==> config.mk <==
export PLATFORM = ihp-sg13g2
export DESIGN_NAME = gemm_tile_ctrl_flat
export DESIGN_NICKNAME = d
export VERILOG_FILES = /design/src/rtl/gemm_tile_ctrl_if.sv /design/src/rtl/gemm_tile_ctrl.sv /design/src/flat_wrapper.sv
export SDC_FILE = /design/constraint.sdc
export NUM_CORES = 1
export LEC_CHECK = 0
export BUFFER_PORTS_ARGS = -buffer_cell sg13g2_buf_1
export CORE_MARGIN = 25
export CORE_UTILIZATION = 50
export DETAILED_ROUTE_END_ITERATION = 6
export PLACE_DENSITY = 0.71
export SYNTH_ARGS = -nofsm -noshare
export SYNTH_HDL_FRONTEND = slang
export SYNTH_SLANG_ARGS = --single-unit
export TNS_END_PERCENT = 20
==> constraint.sdc <==
create_clock -name clk_i -period 2.2 [get_ports clk_i]
set_clock_uncertainty 0.1 [all_clocks]
set_input_delay 0.44 -clock clk_i [delete_from_list [all_inputs] [get_ports clk_i]]
set_output_delay 0.44 -clock clk_i [all_outputs]
set_load 0.05 [all_outputs]
==> src/rtl/gemm_tile_ctrl_if.sv <==
// Start/size request and SRAM/MAC control bundle of the GEMM tile sequencer.
// Handshake: start_i is a single-cycle request, accepted only while busy_o=0;
// done_o (with err_o for rejected sizes) closes every accepted request.
interface gemm_tile_ctrl_if #(
    parameter int AddrWidth        = 12,
    parameter int SizeAddrWidth    = 8,
    parameter int NumParallelLanes = 4
);
    localparam int LaneW = $clog2(NumParallelLanes);

    logic                     start_i;
    logic [SizeAddrWidth-1:0] M_size_i;
    logic [SizeAddrWidth-1:0] K_size_i;
    logic [SizeAddrWidth-1:0] N_size_i;
    logic [AddrWidth-1:0]     sram_a_addr_o;
    logic [AddrWidth-1:0]     sram_b_addr_o;
    logic [AddrWidth-1:0]     sram_c_addr_o;
    logic                     sram_c_we_o;
    logic [LaneW-1:0]         a_lane_sel_o;
    logic                     mac_en_o;
    logic                     acc_clr_o;
    logic                     busy_o;
    logic                     done_o;
    logic                     err_o;
    logic [2:0]               state_dbg;

    modport master (
        output start_i, M_size_i, K_size_i, N_size_i,
        input  sram_a_addr_o, sram_b_addr_o, sram_c_addr_o, sram_c_we_o,
               a_lane_sel_o, mac_en_o, acc_clr_o, busy_o, done_o, err_o, state_dbg
    );

    modport slave (
        input  start_i, M_size_i, K_size_i, N_size_i,
        output sram_a_addr_o, sram_b_addr_o, sram_c_addr_o, sram_c_we_o,
               a_lane_sel_o, mac_en_o, acc_clr_o, busy_o, done_o, err_o, state_dbg
    );
endinterface

==> src/rtl/gemm_tile_ctrl.sv <==
// GEMM tile sequencer: walks every C tile (m outer, nb middle, k inner),
// issuing A/B read addresses, delayed MAC strobes and one C write per tile.
// Addresses come from incremental base registers only (no multipliers).
module gemm_tile_ctrl #(
    parameter int AddrWidth        = 12,
    parameter int SizeAddrWidth    = 8,
    parameter int NumKernels       = 4,
    parameter int NumParallelLanes = 4
) (
    input  logic           clk_i,
    input  logic           rst_ni,
    gemm_tile_ctrl_if.slave bus
);
    localparam int TileN     = NumKernels * NumParallelLanes;
    localparam int LaneW     = $clog2(NumParallelLanes);
    localparam int TileShift = $clog2(TileN);
    localparam logic [SizeAddrWidth-1:0] SizeOne = SizeAddrWidth'(1);
    localparam logic [AddrWidth-1:0]     AddrOne = AddrWidth'(1);

    typedef enum logic [2:0] {IDLE, RUN, WAIT, WRITE, DONE} state_t;

    state_t state, state_nx;

    logic [SizeAddrWidth-1:0] m_size_q, k_size_q, n_tiles_q, k_words_q;
    logic [SizeAddrWidth-1:0] m_q, nb_q, k_q;
    logic [AddrWidth-1:0]     a_row_base_q, a_addr_q, b_addr_q, c_addr_q;
    logic                     err_q, mac_en_q, acc_clr_q;
    logic [LaneW-1:0]         lane_q;

    logic                     size_bad, k_last, nb_wrap, last_tile;
    logic [SizeAddrWidth-1:0] nb_nx;
    logic [AddrWidth-1:0]     row_base_nx;

    // Size validation and loop-boundary decodes shared by FSM and datapath.
    always_comb begin
        size_bad = (bus.M_size_i == '0) || (bus.K_size_i == '0) || (bus.N_size_i == '0) ||
                   (bus.K_size_i[LaneW-1:0] != '0) || (bus.N_size_i[TileShift-1:0] != '0);
        k_last      = (k_q == k_size_q - SizeOne);
        nb_wrap     = (nb_q == n_tiles_q - SizeOne);
        last_tile   = nb_wrap && (m_q == m_size_q - SizeOne);
        nb_nx       = nb_wrap ? '0 : nb_q + SizeOne;
        row_base_nx = nb_wrap ? a_row_base_q + AddrWidth'(k_words_q) : a_row_base_q;
    end

    // State register.
    always_ff @(posedge clk_i or negedge rst_ni) begin
        if (!rst_ni) state <= IDLE;
        else         state <= state_nx;
    end

    // Next-state logic and state-decoded outputs.
    always_comb begin
        state_nx        = state;
        bus.busy_o      = (state != IDLE);
        bus.done_o      = (state == DONE);
        bus.err_o       = (state == DONE) && err_q;
        bus.sram_c_we_o = (state == WRITE);
        unique case (state)
            IDLE:    if (bus.start_i) state_nx = size_bad ? DONE : RUN;
            RUN:     if (k_last) state_nx = WAIT;
            WAIT:    state_nx = WRITE;
            WRITE:   state_nx = last_tile ? DONE : RUN;
            DONE:    state_nx = IDLE;
            default: state_nx = IDLE;
        endcase
    end

    // Size latch, loop counters, address bases and the one-cycle MAC strobe delay.
    always_ff @(posedge clk_i or negedge rst_ni) begin
        if (!rst_ni) begin
            m_size_q     <= '0;
            k_size_q     <= '0;
            n_tiles_q    <= '0;
            k_words_q    <= '0;
            m_q          <= '0;
            nb_q         <= '0;
            k_q          <= '0;
            a_row_base_q <= '0;
            a_addr_q     <= '0;
            b_addr_q     <= '0;
            c_addr_q     <= '0;
            err_q        <= 1'b0;
            mac_en_q     <= 1'b0;
            acc_clr_q    <= 1'b0;
            lane_q       <= '0;
        end else begin
            // Read data returns one cycle after issue, so the strobes trail RUN.
            mac_en_q  <= (state == RUN);
            acc_clr_q <= (state == RUN) && (k_q == '0);
            lane_q    <= (state == RUN) ? k_q[LaneW-1:0] : '0;
            unique case (state)
                IDLE: begin
                    if (bus.start_i) begin
                        m_size_q  <= bus.M_size_i;
                        k_size_q  <= bus.K_size_i;
                        n_tiles_q <= bus.N_size_i >> TileShift;
                        k_words_q <= bus.K_size_i >> LaneW;
                        err_q     <= size_bad;
                        if (!size_bad) begin
                            m_q          <= '0;
                            nb_q         <= '0;
                            k_q          <= '0;
                            a_row_base_q <= '0;
                            a_addr_q     <= '0;
                            b_addr_q     <= '0;
                            c_addr_q     <= '0;
                        end
                    end
                end
                RUN: begin
                    // Addresses hold the last issued value once k reaches K-1.
                    if (!k_last) begin
                        k_q      <= k_q + SizeOne;
                        b_addr_q <= b_addr_q + AddrWidth'(n_tiles_q);
                        if (k_q[LaneW-1:0] == '1) a_addr_q <= a_addr_q + AddrOne;
                    end
                end
                WRITE: begin
                    c_addr_q     <= c_addr_q + AddrOne;
                    nb_q         <= nb_nx;
                    a_row_base_q <= row_base_nx;
                    if (nb_wrap) m_q <= m_q + SizeOne;
                    if (!last_tile) begin
                        k_q      <= '0;
                        a_addr_q <= row_base_nx;
                        b_addr_q <= AddrWidth'(nb_nx);
                    end
                end
                default: ;
            endcase
        end
    end

    assign bus.sram_a_addr_o = a_addr_q;
    assign bus.sram_b_addr_o = b_addr_q;
    assign bus.sram_c_addr_o = c_addr_q;
    assign bus.mac_en_o      = mac_en_q;
    assign bus.acc_clr_o     = acc_clr_q;
    assign bus.a_lane_sel_o  = lane_q;
    assign bus.state_dbg     = state;
endmodule

==> src/flat_wrapper.sv <==
// flat-port wrapper written by rule: the top's interface ports become plain ports
module gemm_tile_ctrl_flat 
#(
    parameter int AddrWidth        = 12,
    parameter int SizeAddrWidth    = 8,
    parameter int NumKernels       = 4,
    parameter int NumParallelLanes = 4
)
  (clk_i, rst_ni, bus_start_i, bus_M_size_i, bus_K_size_i, bus_N_size_i, bus_sram_a_addr_o, bus_sram_b_addr_o, bus_sram_c_addr_o, bus_sram_c_we_o, bus_a_lane_sel_o, bus_mac_en_o, bus_acc_clr_o, bus_busy_o, bus_done_o, bus_err_o, bus_state_dbg);
  gemm_tile_ctrl_if #(.AddrWidth(AddrWidth), .SizeAddrWidth(SizeAddrWidth), .NumParallelLanes(NumParallelLanes)) bus_i ();
  input  logic clk_i;
  input  logic rst_ni;
  input wire logic [$bits(bus_i.start_i)-1:0] bus_start_i;
  input wire logic [$bits(bus_i.M_size_i)-1:0] bus_M_size_i;
  input wire logic [$bits(bus_i.K_size_i)-1:0] bus_K_size_i;
  input wire logic [$bits(bus_i.N_size_i)-1:0] bus_N_size_i;
  output wire logic [$bits(bus_i.sram_a_addr_o)-1:0] bus_sram_a_addr_o;
  output wire logic [$bits(bus_i.sram_b_addr_o)-1:0] bus_sram_b_addr_o;
  output wire logic [$bits(bus_i.sram_c_addr_o)-1:0] bus_sram_c_addr_o;
  output wire logic [$bits(bus_i.sram_c_we_o)-1:0] bus_sram_c_we_o;
  output wire logic [$bits(bus_i.a_lane_sel_o)-1:0] bus_a_lane_sel_o;
  output wire logic [$bits(bus_i.mac_en_o)-1:0] bus_mac_en_o;
  output wire logic [$bits(bus_i.acc_clr_o)-1:0] bus_acc_clr_o;
  output wire logic [$bits(bus_i.busy_o)-1:0] bus_busy_o;
  output wire logic [$bits(bus_i.done_o)-1:0] bus_done_o;
  output wire logic [$bits(bus_i.err_o)-1:0] bus_err_o;
  output wire logic [$bits(bus_i.state_dbg)-1:0] bus_state_dbg;
  assign bus_i.start_i = bus_start_i;
  assign bus_i.M_size_i = bus_M_size_i;
  assign bus_i.K_size_i = bus_K_size_i;
  assign bus_i.N_size_i = bus_N_size_i;
  assign bus_sram_a_addr_o = bus_i.sram_a_addr_o;
  assign bus_sram_b_addr_o = bus_i.sram_b_addr_o;
  assign bus_sram_c_addr_o = bus_i.sram_c_addr_o;
  assign bus_sram_c_we_o = bus_i.sram_c_we_o;
  assign bus_a_lane_sel_o = bus_i.a_lane_sel_o;
  assign bus_mac_en_o = bus_i.mac_en_o;
  assign bus_acc_clr_o = bus_i.acc_clr_o;
  assign bus_busy_o = bus_i.busy_o;
  assign bus_done_o = bus_i.done_o;
  assign bus_err_o = bus_i.err_o;
  assign bus_state_dbg = bus_i.state_dbg;
  gemm_tile_ctrl #(.AddrWidth(AddrWidth), .SizeAddrWidth(SizeAddrWidth), .NumKernels(NumKernels), .NumParallelLanes(NumParallelLanes)) u_core (.clk_i(clk_i), .rst_ni(rst_ni), .bus(bus_i));
endmodule
==> flow_summary_export.csv, run 1 <==
group,metric,value,unit
grt,grt_pass1_vias,5540,
floorplan,start_util,0.514,
grt,wire_length_of_the_first_global_routing_pass,36.6,mm
clocking,tritoncts_clock_tree,"done",
run,timing.max_cap.violations,0,
synth,number_of_synthesized_register_bits,100,
layout,area_growth,11.3,%
worst_setup_path,rrSetupSlack,0.14,ns
synth,netlist_instances,740,
worst_setup_path,worst-endpoint-arrival,2.14,ns
clocking,clk_pin_slew_worst_paths,0.03,ns
routing,number_of_violations_reported_at_the_end_of_detailed_routing_iteration_0,383,
placed_design,place_congestion,0.537,
synth,synth_cell_type_count,34,
routing,postRouteWirelength,23.5,mm
worst_setup_path,cp.required,2.28,ns
layout,layout.cells.most_common,"buf_1",
floorplan,fp-row-count,39,
outcome,failing_checks,"fanout limit",
layout,final_design_area_no_fill,12600,um^2
power_and_ir_drop,ir_worst_vdd,6530,uV
timing,timing_worst_slew_pin_value,0.346,ns
routing,avgViaCountPerCell,6.57,
floorplan,ioPinCount,74,
worst_setup_path,timing.reg2reg.worst_path_depth,9,
clocking,root_buf_cell,"buf_8",
grt,initial_antenna_violation_count,0,
worst_setup_path,worstReg2RegEnd,"u_core.m_q[5]",
clocking,h_tree_lvl_count,4,
timing,final.period_utilization,0.936,
min_path,instance_count_along_the_most_critical_hold_path,1,
clocking,clkSinkCount,100,
routing,wl_metal2,11.9,mm
timing,grt_setup_unrepaired,"false",
layout,layout_common_cells,"buf_1, dfrbpq_1, o21ai_1, nor2_1, nand2_1",
placed_design,detailedPlacementHpwl,18.5,mm
min_path,worstHoldEndpoint,"u_core.bus.sram_b_addr_o[11]",
timing,fanout_violations,1,
worst_setup_path,crit_fanout,8,
placed_design,numPortBuffers,73,
min_path,hold_path_class,"reg -> reg",
outcome,run_status,"finished with violations",
timing,setup_viol,0,
timing,max_freq,0.486,GHz
clocking,cts_buffer_count,17,
routing,post_drt_wl_per_cell,27.7,um
layout,num_antenna_cells,0,
worst_setup_path,crit_path_start,"u_core.bus.state_dbg[0]",
routing,routed-wl-metal4,820,um
timing,shortest_clock_period_the_worst_path_allows_after_layout,2.06,ns
synth,yosysSeqAreaShare,0.432,
power_and_ir_drop,power_leakage,660,nW
floorplan,die_w,201,um
layout,fillers,1197,
clocking,clk_latency,0.30,ns
routing,detailroute.wirelength.metal3,10.7,mm
floorplan,floorplan.tapcells,0,
clocking,cts_hold_buffers,0,
floorplan,die_height,201,um
grt,overflow,0,
worst_setup_path,worst-setup-path-type,"reg -> reg",
synth,synthesis.area,11300,um^2
synth,yosysWarnings,1,
routing,residual_drc,0,
routing,via_count,5561,
routing,route.antenna.remaining_nets,0,
floorplan,design.die.area,40200,um^2
routing,detailedRoute.firstPassIterationCount,4,
worst_setup_path,r2r-start,"u_core.bus.state_dbg[0]",
timing,slew-limit-headroom,0.862,
routing,topRoutingLayerUsed,"Metal5",
timing,setup-tns-final,0,ns
layout,post_route_cells_drive_above_1_share,0.0401,
clocking,cts-root-to-sink-buffers,2,
synth,synth_fp_nets,767,
placed_design,dpl_cell_area,11800,um^2
timing,timing.final.max_slew_violations,0,
floorplan,core_area,22100,um^2
synth,syn_area_per_cell,15.3,um^2
worst_setup_path,nature_of_the_critical_path_startpoint,"flip-flop",
worst_setup_path,worst_setup_path_end_kind,"flip-flop",
timing,report.final.hold_viol_count,0,
grt,grt_start_max_net_pins,17,
grt,grt.total_usage,0.0794,
power_and_ir_drop,power.density_cell_area,535,nW/um^2
min_path,min-delay-start,"u_core.bus.sram_b_addr_o[11]",
layout,nets,864,
-- synthesized netlist by cell type, drive strengths merged --
library cell / count / area, um^2
a21o: 23 / 292
a21oi: 37 / 336
a221oi: 9 / 131
a22oi: 16 / 174
and2: 23 / 209
and3: 6 / 76.2
and4: 6 / 87.1
buf: 64 / 662
dfrbpq: 100 / 4900
inv: 31 / 174
mux2: 30 / 548
nand2: 54 / 399
nand2b: 13 / 118
nand3: 26 / 236
nand3b: 9 / 114
nand4: 9 / 98.0
nor2: 70 / 508
nor2b: 18 / 163
nor3: 23 / 216
nor4: 17 / 196
o21ai: 93 / 844
or2: 8 / 72.6
or3: 6 / 76.2
or4: 4 / 58.1
xnor2: 24 / 348
xor2: 21 / 305
-- where the power goes --
group          total, mW  switching (mW)  internal [mW]
registers           3.41           0.385           3.03
logic               1.68            1.00          0.675
clock network       1.67           0.562           1.11
total               6.75            1.95           4.81
-- stage by stage --
step / std cells / utilization / power [mW] / hold WS (ns) / worst slack (ns)
global placement: 818 / 0.535 / 5.02 / 0.181 / 0.190
detailed placement: 818 / 0.535 / 5.10 / 0.189 / 0.0958
floorplan: 740 / - / 4.72 / 0.169 / 0.313
global route: 847 / 0.572 / 7.07 / 0.211 / 0.00470
CTS: 847 / 0.571 / 6.78 / 0.197 / 0.173
finish: 847 / 0.572 / 6.75 / 0.191 / 0.141
-- layout make-up --
cell class | count | area [um^2] | share of cell area
Clock buffer | 17 | 749 | 0.0594
Clock inverter | 12 | 65.3 | 0.00517
Inverter | 31 | 174 | 0.0138
Multi-Input combinational cell | 545 | 5610 | 0.445
Sequential cell | 100 | 4900 | 0.388
Timing Repair Buffer | 142 | 1120 | 0.0891
-- kinds of logic (layout without fill, tap and decap cells) --
family                    after synthesis  count (layout)  share of synthesized area
xor gates and xnor gates               45              45                     0.0576
AOI/OAI and AO/OA                     178             178                      0.157
muxes                                  30              30                     0.0483
DFF                                   100             100                      0.432
and+or+nand+nor                       292             292                      0.232
buffers and inverters                  95             202                     0.0738
-- critical path, stage by stage, from the launching register on --
cell and delay, ns:
dfrbpq_1 0.26, nor3_1 0.25, nand2_2 0.23, buf_1 0.22, nor2_1 0.25, a21oi_1 0.13
buf_1 0.14, nor3_1 0.17, xnor2_1 0.14, nor2_1 0.05
-- layer usage --
metal   GRT usage  up-vias
Metal4          0        2
Metal5          0        -
Metal1          -     2840
Metal2      0.199     2572
Metal3      0.127      147
-- sequential cells by signal, summed over array words and instances (netlist names) --
signal,count
u_core.bus.a_lane_sel_o,2
u_core.err_q,1
u_core.k_q,8
u_core.nb_q,8
u_core.a_row_base_q,12
u_core.bus.mac_en_o,1
u_core.m_size_q,8
u_core.n_tiles_q,4
u_core.bus.sram_a_addr_o,12
u_core.k_size_q,7
u_core.bus.state_dbg,3
u_core.bus.sram_c_addr_o,12
u_core.m_q,8
u_core.bus.acc_clr_o,1
u_core.bus.sram_b_addr_o,12
u_core.k_words_q,1
-- worst max-delay path by stage --
stage,to,slack (ns),cells past startpoint
global route,u_core.bus.sram_b_addr_o[5],0.005,10
detailed placement,u_core.k_q[5],0.1,11
finish,u_core.m_q[5],0.14,9
global placement,u_core.k_q[3],0.19,11
CTS,u_core.k_q[5],0.17,10
floorplan,bus_err_o,0.31,3
-- what timing repair did --
action / CTS / global route
setup buffers: 0 / 0
endpoints found under the setup margin: 0 / 1
gates resized for setup: 0 / 1
Power figures use the tool's default switching activity.
==> run 2: changes to the inputs <==
- CORE_ASPECT_RATIO: unset -> 1.25
- GPL_TIMING_DRIVEN: unset -> 0
- RECOVER_POWER: unset -> 25
==> flow_summary_export.csv, run 2 (synthesis results as in run 1) <==
group,metric,value,unit
outcome,run_status,"finished with violations",
outcome,failing_checks,"fanout limit",
floorplan,fp-row-count,44,
floorplan,die_height,218,um
layout,layout_common_cells,"buf_1, dfrbpq_1, o21ai_1, nor2_1, nand2_1",
clocking,root_buf_cell,"buf_8",
timing,grt_setup_unrepaired,"false",
clocking,cts-root-to-sink-buffers,2,
timing,fanout_violations,1,
floorplan,core_area,22300,um^2
floorplan,design.die.area,40300,um^2
layout,num_antenna_cells,0,
placed_design,numPlacedInstances,865,
routing,residual_drc,0,
grt,grt.total_usage,0.0863,
worst_setup_path,end_point_of_the_critical_path,"u_core.bus.sram_a_addr_o[4]",
grt,initial_antenna_violation_count,0,
timing,max_freq,0.482,GHz
timing,setup-tns-final,0,ns
clocking,clkSinkCount,100,
placed_design,detailedPlacementHpwl,20.0,mm
min_path,hold_path_class,"reg -> reg",
worst_setup_path,worstReg2RegEnd,"u_core.bus.sram_a_addr_o[4]",
routing,route.antenna.remaining_nets,0,
routing,via_count,5925,
clocking,clk_latency,0.30,ns
worst_setup_path,worst-endpoint-arrival,2.14,ns
placed_design,place_congestion,0.532,
worst_setup_path,crit_fanout,8,
layout,area_growth,16.8,%
worst_setup_path,crit_path_start,"u_core.n_tiles_q[1]",
layout,post_route_cells_drive_above_1_share,0.0717,
timing,slew-limit-headroom,0.848,
layout,nets,923,
worst_setup_path,worst_setup_path_end_kind,"flip-flop",
floorplan,ioPinCount,74,
floorplan,start_util,0.509,
power_and_ir_drop,power_leakage,644,nW
timing,timing_worst_slew_pin_value,0.382,ns
worst_setup_path,nature_of_the_critical_path_startpoint,"flip-flop",
power_and_ir_drop,ir_worst_vdd,12800,uV
routing,detailedRoute.firstPassIterationCount,5,
placed_design,numPortBuffers,73,
timing,final.period_utilization,0.942,
run,timing.max_cap.violations,0,
clocking,cts_hold_buffers,0,
floorplan,floorplan.tapcells,0,
grt,wire_length_of_the_first_global_routing_pass,39.7,mm
clocking,cts_buffer_count,17,
timing,worst_hold_slack_after_final_layout,0.190,ns
worst_setup_path,timing.reg2reg.worst_path_depth,17,
clocking,tritoncts_clock_tree,"done",
worst_setup_path,r2r-start,"u_core.n_tiles_q[1]",
timing,setup_viol,0,
clocking,h_tree_lvl_count,4,
power_and_ir_drop,power.density_cell_area,526,nW/um^2
worst_setup_path,rrSetupSlack,0.13,ns
grt,overflow,0,
routing,post_drt_wl_per_cell,28.1,um
worst_setup_path,worst-setup-path-type,"reg -> reg",
layout,final_core_util,0.595,
layout,layout.cells.most_common,"buf_1",
routing,avgViaCountPerCell,6.54,
timing,report.final.hold_viol_count,0,
grt,grt_start_max_net_pins,17,
grt,grt_pass1_vias,5801,
routing,number_of_violations_reported_at_the_end_of_detailed_routing_iteration_0,413,
worst_setup_path,cp.required,2.26,ns
routing,postRouteWirelength,25.5,mm
floorplan,die_w,185,um
layout,layoutNonFillerInstCount,906,
timing,timing.final.max_slew_violations,0,
timing,shortest_clock_period_the_worst_path_allows_after_layout,2.07,ns
layout,fillers,1180,
clocking,clk_pin_slew_worst_paths,0.03,ns
==> run 2: final cells by class <==
| type | count | area [um^2] | area share |
|---|---|---|---|
| Clock buffer | 17 | 749 | 0.0566 |
| Clock inverter | 12 | 65.3 | 0.00493 |
| Sequential cell | 100 | 4900 | 0.370 |
| Inverter | 31 | 174 | 0.0131 |
| Multi-Input combinational cell | 545 | 5640 | 0.426 |
| Buffer | 63 | 655 | 0.0494 |
| Timing Repair Buffer | 138 | 1070 | 0.0807 |
==> run 2: worst max-delay path, stage by stage, from the launching register on <==
cell	delay [ns]
dfrbpq_1	0.19
buf_8	0.08
buf_2	0.12
nor2b_1	0.12
a22oi_1	0.06
a21o_2	0.16
nor2_1	0.07
buf_4	0.11
buf_4	0.12
nand4_1	0.13
buf_1	0.11
nand2_1	0.06
buf_8	0.08
buf_8	0.08
buf_8	0.08
buf_4	0.12
o21ai_1	0.08
a22oi_1	0.08
==> run 2: per-layer routing <==
metal | vias up | GRT usage | wire [um]
Metal5 | - | 0 | 67
Metal2 | 2738 | 0.221 | 13200
Metal3 | 229 | 0.129 | 10700
Metal1 | 2954 | - | -
Metal4 | 4 | 0.00485 | 1510
==> run 2: stage by stage <==
| stage | setup slack [ns] | instance area [um^2] | total power, mW |
|---|---|---|---|
| 2_1_floorplan | 0.313 | 11300 | 4.72 |
| 3_3_place_gp | -1.03 | 11900 | 5.13 |
| 3_5_place_dp | -0.619 | 12200 | 5.27 |
| 4_1_cts | 0.00739 | 13200 | 6.97 |
| 5_1_grt | 0.00389 | 13300 | 7.29 |
| 6_report | 0.127 | 13300 | 6.97 |
==> run 2: report_power, final <==
part | internal, mW | total, mW | switching (mW)
Clock | 1.10 | 1.67 | 0.564
Combinational | 0.827 | 2.06 | 1.23
Sequential | 3.02 | 3.25 | 0.227
==> run 2: how the worst min path moves through the flow <==
stage | startpoint | endpoint | slack [ns] | cells past startpoint
detailed placement | u_core.bus.sram_b_addr_o[11] | u_core.bus.sram_b_addr_o[11] | 0.19 | 1
global route | u_core.bus.sram_b_addr_o[11] | u_core.bus.sram_b_addr_o[11] | 0.21 | 1
floorplan | u_core.err_q | u_core.err_q | 0.17 | 2
finish | u_core.bus.sram_b_addr_o[11] | u_core.bus.sram_b_addr_o[11] | 0.19 | 1
global placement | u_core.err_q | u_core.err_q | 0.18 | 2
CTS | u_core.bus.sram_b_addr_o[11] | u_core.bus.sram_b_addr_o[11] | 0.20 | 1
==> run 2: timing repair <==
item | 4_1_cts | 5_1_grt
setup buffers | 9 | 6
gates resized for setup | 18 | 8
setup endpoints to repair | 36 | 34
pin swaps | 2 | 6
==> run 3: changes to the inputs <==
- PLACE_DENSITY: 0.71 -> 0.83
==> flow_summary_export.csv, run 3 (synthesis results as in run 1) <==
group,metric,value,unit
outcome,run_status,"finished with violations",
outcome,failing_checks,"fanout limit",
worst_setup_path,worst-setup-path-type,"reg -> out",
routing,via_count,5800,
placed_design,place_congestion,0.534,
timing,worst_hold_slack_after_final_layout,0.195,ns
worst_setup_path,nature_of_the_critical_path_startpoint,"flip-flop",
timing,slew-limit-headroom,0.839,
timing,shortest_clock_period_the_worst_path_allows_after_layout,2.07,ns
clocking,clk_latency,0.31,ns
floorplan,die_w,185,um
power_and_ir_drop,p_sw_frac,0.287,
floorplan,start_util,0.509,
timing,max_freq,0.482,GHz
power_and_ir_drop,intPower,4.97,mW
worst_setup_path,crit_fanout,8,
run,timing.max_cap.violations,0,
power_and_ir_drop,power.net_switching,2.00,mW
power_and_ir_drop,ir_worst_vdd,4790,uV
routing,post_drt_wl_per_cell,27.4,um
grt,grt_start_max_net_pins,17,
grt,initial_antenna_violation_count,0,
clocking,clk_pin_slew_worst_paths,0.03,ns
clocking,root_buf_cell,"buf_8",
timing,setup_viol,0,
grt,grt_pass1_vias,5498,
layout,num_antenna_cells,0,
clocking,cts-root-to-sink-buffers,2,
clocking,cts_hold_buffers,0,
floorplan,die_height,218,um
power_and_ir_drop,p_comb_frac,0.295,
timing,final.period_utilization,0.943,
floorplan,fp-row-count,44,
worst_setup_path,worst-endpoint-arrival,1.53,ns
timing,report.final.hold_viol_count,0,
power_and_ir_drop,power.density_cell_area,527,nW/um^2
power_and_ir_drop,sequentialPowerShare,0.467,
placed_design,detailedPlacementHpwl,19.2,mm
power_and_ir_drop,power_leakage,648,nW
routing,residual_drc,0,
clocking,clkSinkCount,100,
floorplan,core_area,22300,um^2
clocking,cts_buffer_count,17,
floorplan,floorplan.tapcells,0,
grt,wire_length_of_the_first_global_routing_pass,37.9,mm
timing,timing_worst_slew_pin_value,0.403,ns
routing,postRouteWirelength,24.6,mm
layout,area_growth,16.5,%
grt,grt.total_usage,0.0827,
layout,layout.cells.most_common,"buf_1",
power_and_ir_drop,power.clock.fraction,0.239,
layout,layout_common_cells,"buf_1, dfrbpq_1, o21ai_1, nor2_1, nand2_1",
clocking,h_tree_lvl_count,4,
layout,fillers,1185,
layout,post_route_cells_drive_above_1_share,0.0744,
layout,nets,917,
min_path,hold_path_class,"reg -> reg",
routing,route.antenna.remaining_nets,0,
placed_design,numPortBuffers,73,
grt,overflow,0,
routing,avgViaCountPerCell,6.44,
timing,fanout_violations,1,
worst_setup_path,worst_setup_path_end_kind,"output port",
power_and_ir_drop,p_total,6.97,mW
clocking,tritoncts_clock_tree,"done",
worst_setup_path,cp.required,1.66,ns
routing,detailedRoute.firstPassIterationCount,7,
worst_setup_path,rrSetupSlack,0.15,ns
timing,grt_setup_unrepaired,"false",
routing,number_of_violations_reported_at_the_end_of_detailed_routing_iteration_0,411,
floorplan,ioPinCount,74,
floorplan,design.die.area,40300,um^2
timing,timing.final.max_slew_violations,0,
run 3: metrics by stage:
| stage | instance area (um^2) | util | TNS [ns] | instances | setup slack, ns |
|---|---|---|---|---|---|
| floorplan | 11300 | - | 0 | 740 | 0.313 |
| global placement | 11900 | 0.533 | -96.67 | 813 | -0.994 |
| detailed placement | 12200 | 0.549 | -14.27 | 862 | -0.578 |
| CTS | 13100 | 0.588 | 0 | 895 | 0.0174 |
| global route | 13200 | 0.593 | 0 | 900 | 0.000196 |
| finish | 13200 | 0.593 | 0 | 900 | 0.125 |
run 3: worst paths after layout:
check	startpoint	to	depth (start not counted)
setup / recovery	u_core.bus.state_dbg[0]	bus_sram_c_we_o	9
max in group asynchronous	rst_ni	u_core.bus.sram_a_addr_o[8]	5
min in group asynchronous	rst_ni	u_core.m_size_q[7]	3
setup reg to reg	u_core.n_tiles_q[0]	u_core.bus.sram_a_addr_o[0]	15
hold / removal	u_core.err_q	u_core.err_q	2
hold reg to reg	u_core.err_q	u_core.err_q	2
run 3: final cells by class:
type / count / area [um^2] / share of cell area
sequential: 100 / 4900 / 0.371
buffer: 63 / 655 / 0.0496
inverter: 31 / 174 / 0.0132
timing repair buffer: 132 / 1030 / 0.0783
clock inverter: 12 / 65.3 / 0.00495
clock buffer: 17 / 749 / 0.0567
multi-input combinational: 545 / 5630 / 0.426
run 3: power groups by stage:
| stage | registers [mW] | logic [mW] | clock network (mW) |
|---|---|---|---|
| 6_report | 3.25 | 2.05 | 1.66 |
| 5_1_grt | 3.29 | 2.25 | 1.75 |
| 4_1_cts | 3.25 | 2.01 | 1.69 |
| 3_5_place_dp | 3.27 | 1.99 | 0 |
| 3_3_place_gp | 3.27 | 1.87 | 0 |
| 2_1_floorplan | 3.42 | 1.30 | 0 |
run 3: what timing repair did:
item / 4_1_cts / 5_1_grt
setup endpoints to repair: 36 / 34
cloned: 0 / 0
setup buffers: 4 / 6
resized for setup: 14 / 14
pin swaps: 2 / 6
run 3: critical path, stage by stage, from the launching register on:
cell and delay [ns]:
dfrbpq_1 0.18, buf_2 0.11, nor2b_2 0.13, nand2_2 0.10, inv_4 0.04, buf_2 0.13
buf_1 0.12, buf_2 0.15, buf_1 0.13, buf_4 0.14
run 3: layer usage:
| metal | vias to the layer above | wire, um | GRT usage |
|---|---|---|---|
| Metal1 | 2939 | - | - |
| Metal2 | 2647 | 12500 | 0.210 |
| Metal3 | 210 | 10900 | 0.128 |
| Metal4 | 4 | 1190 | 0.00176 |
| Metal5 | - | 17 | 0 |
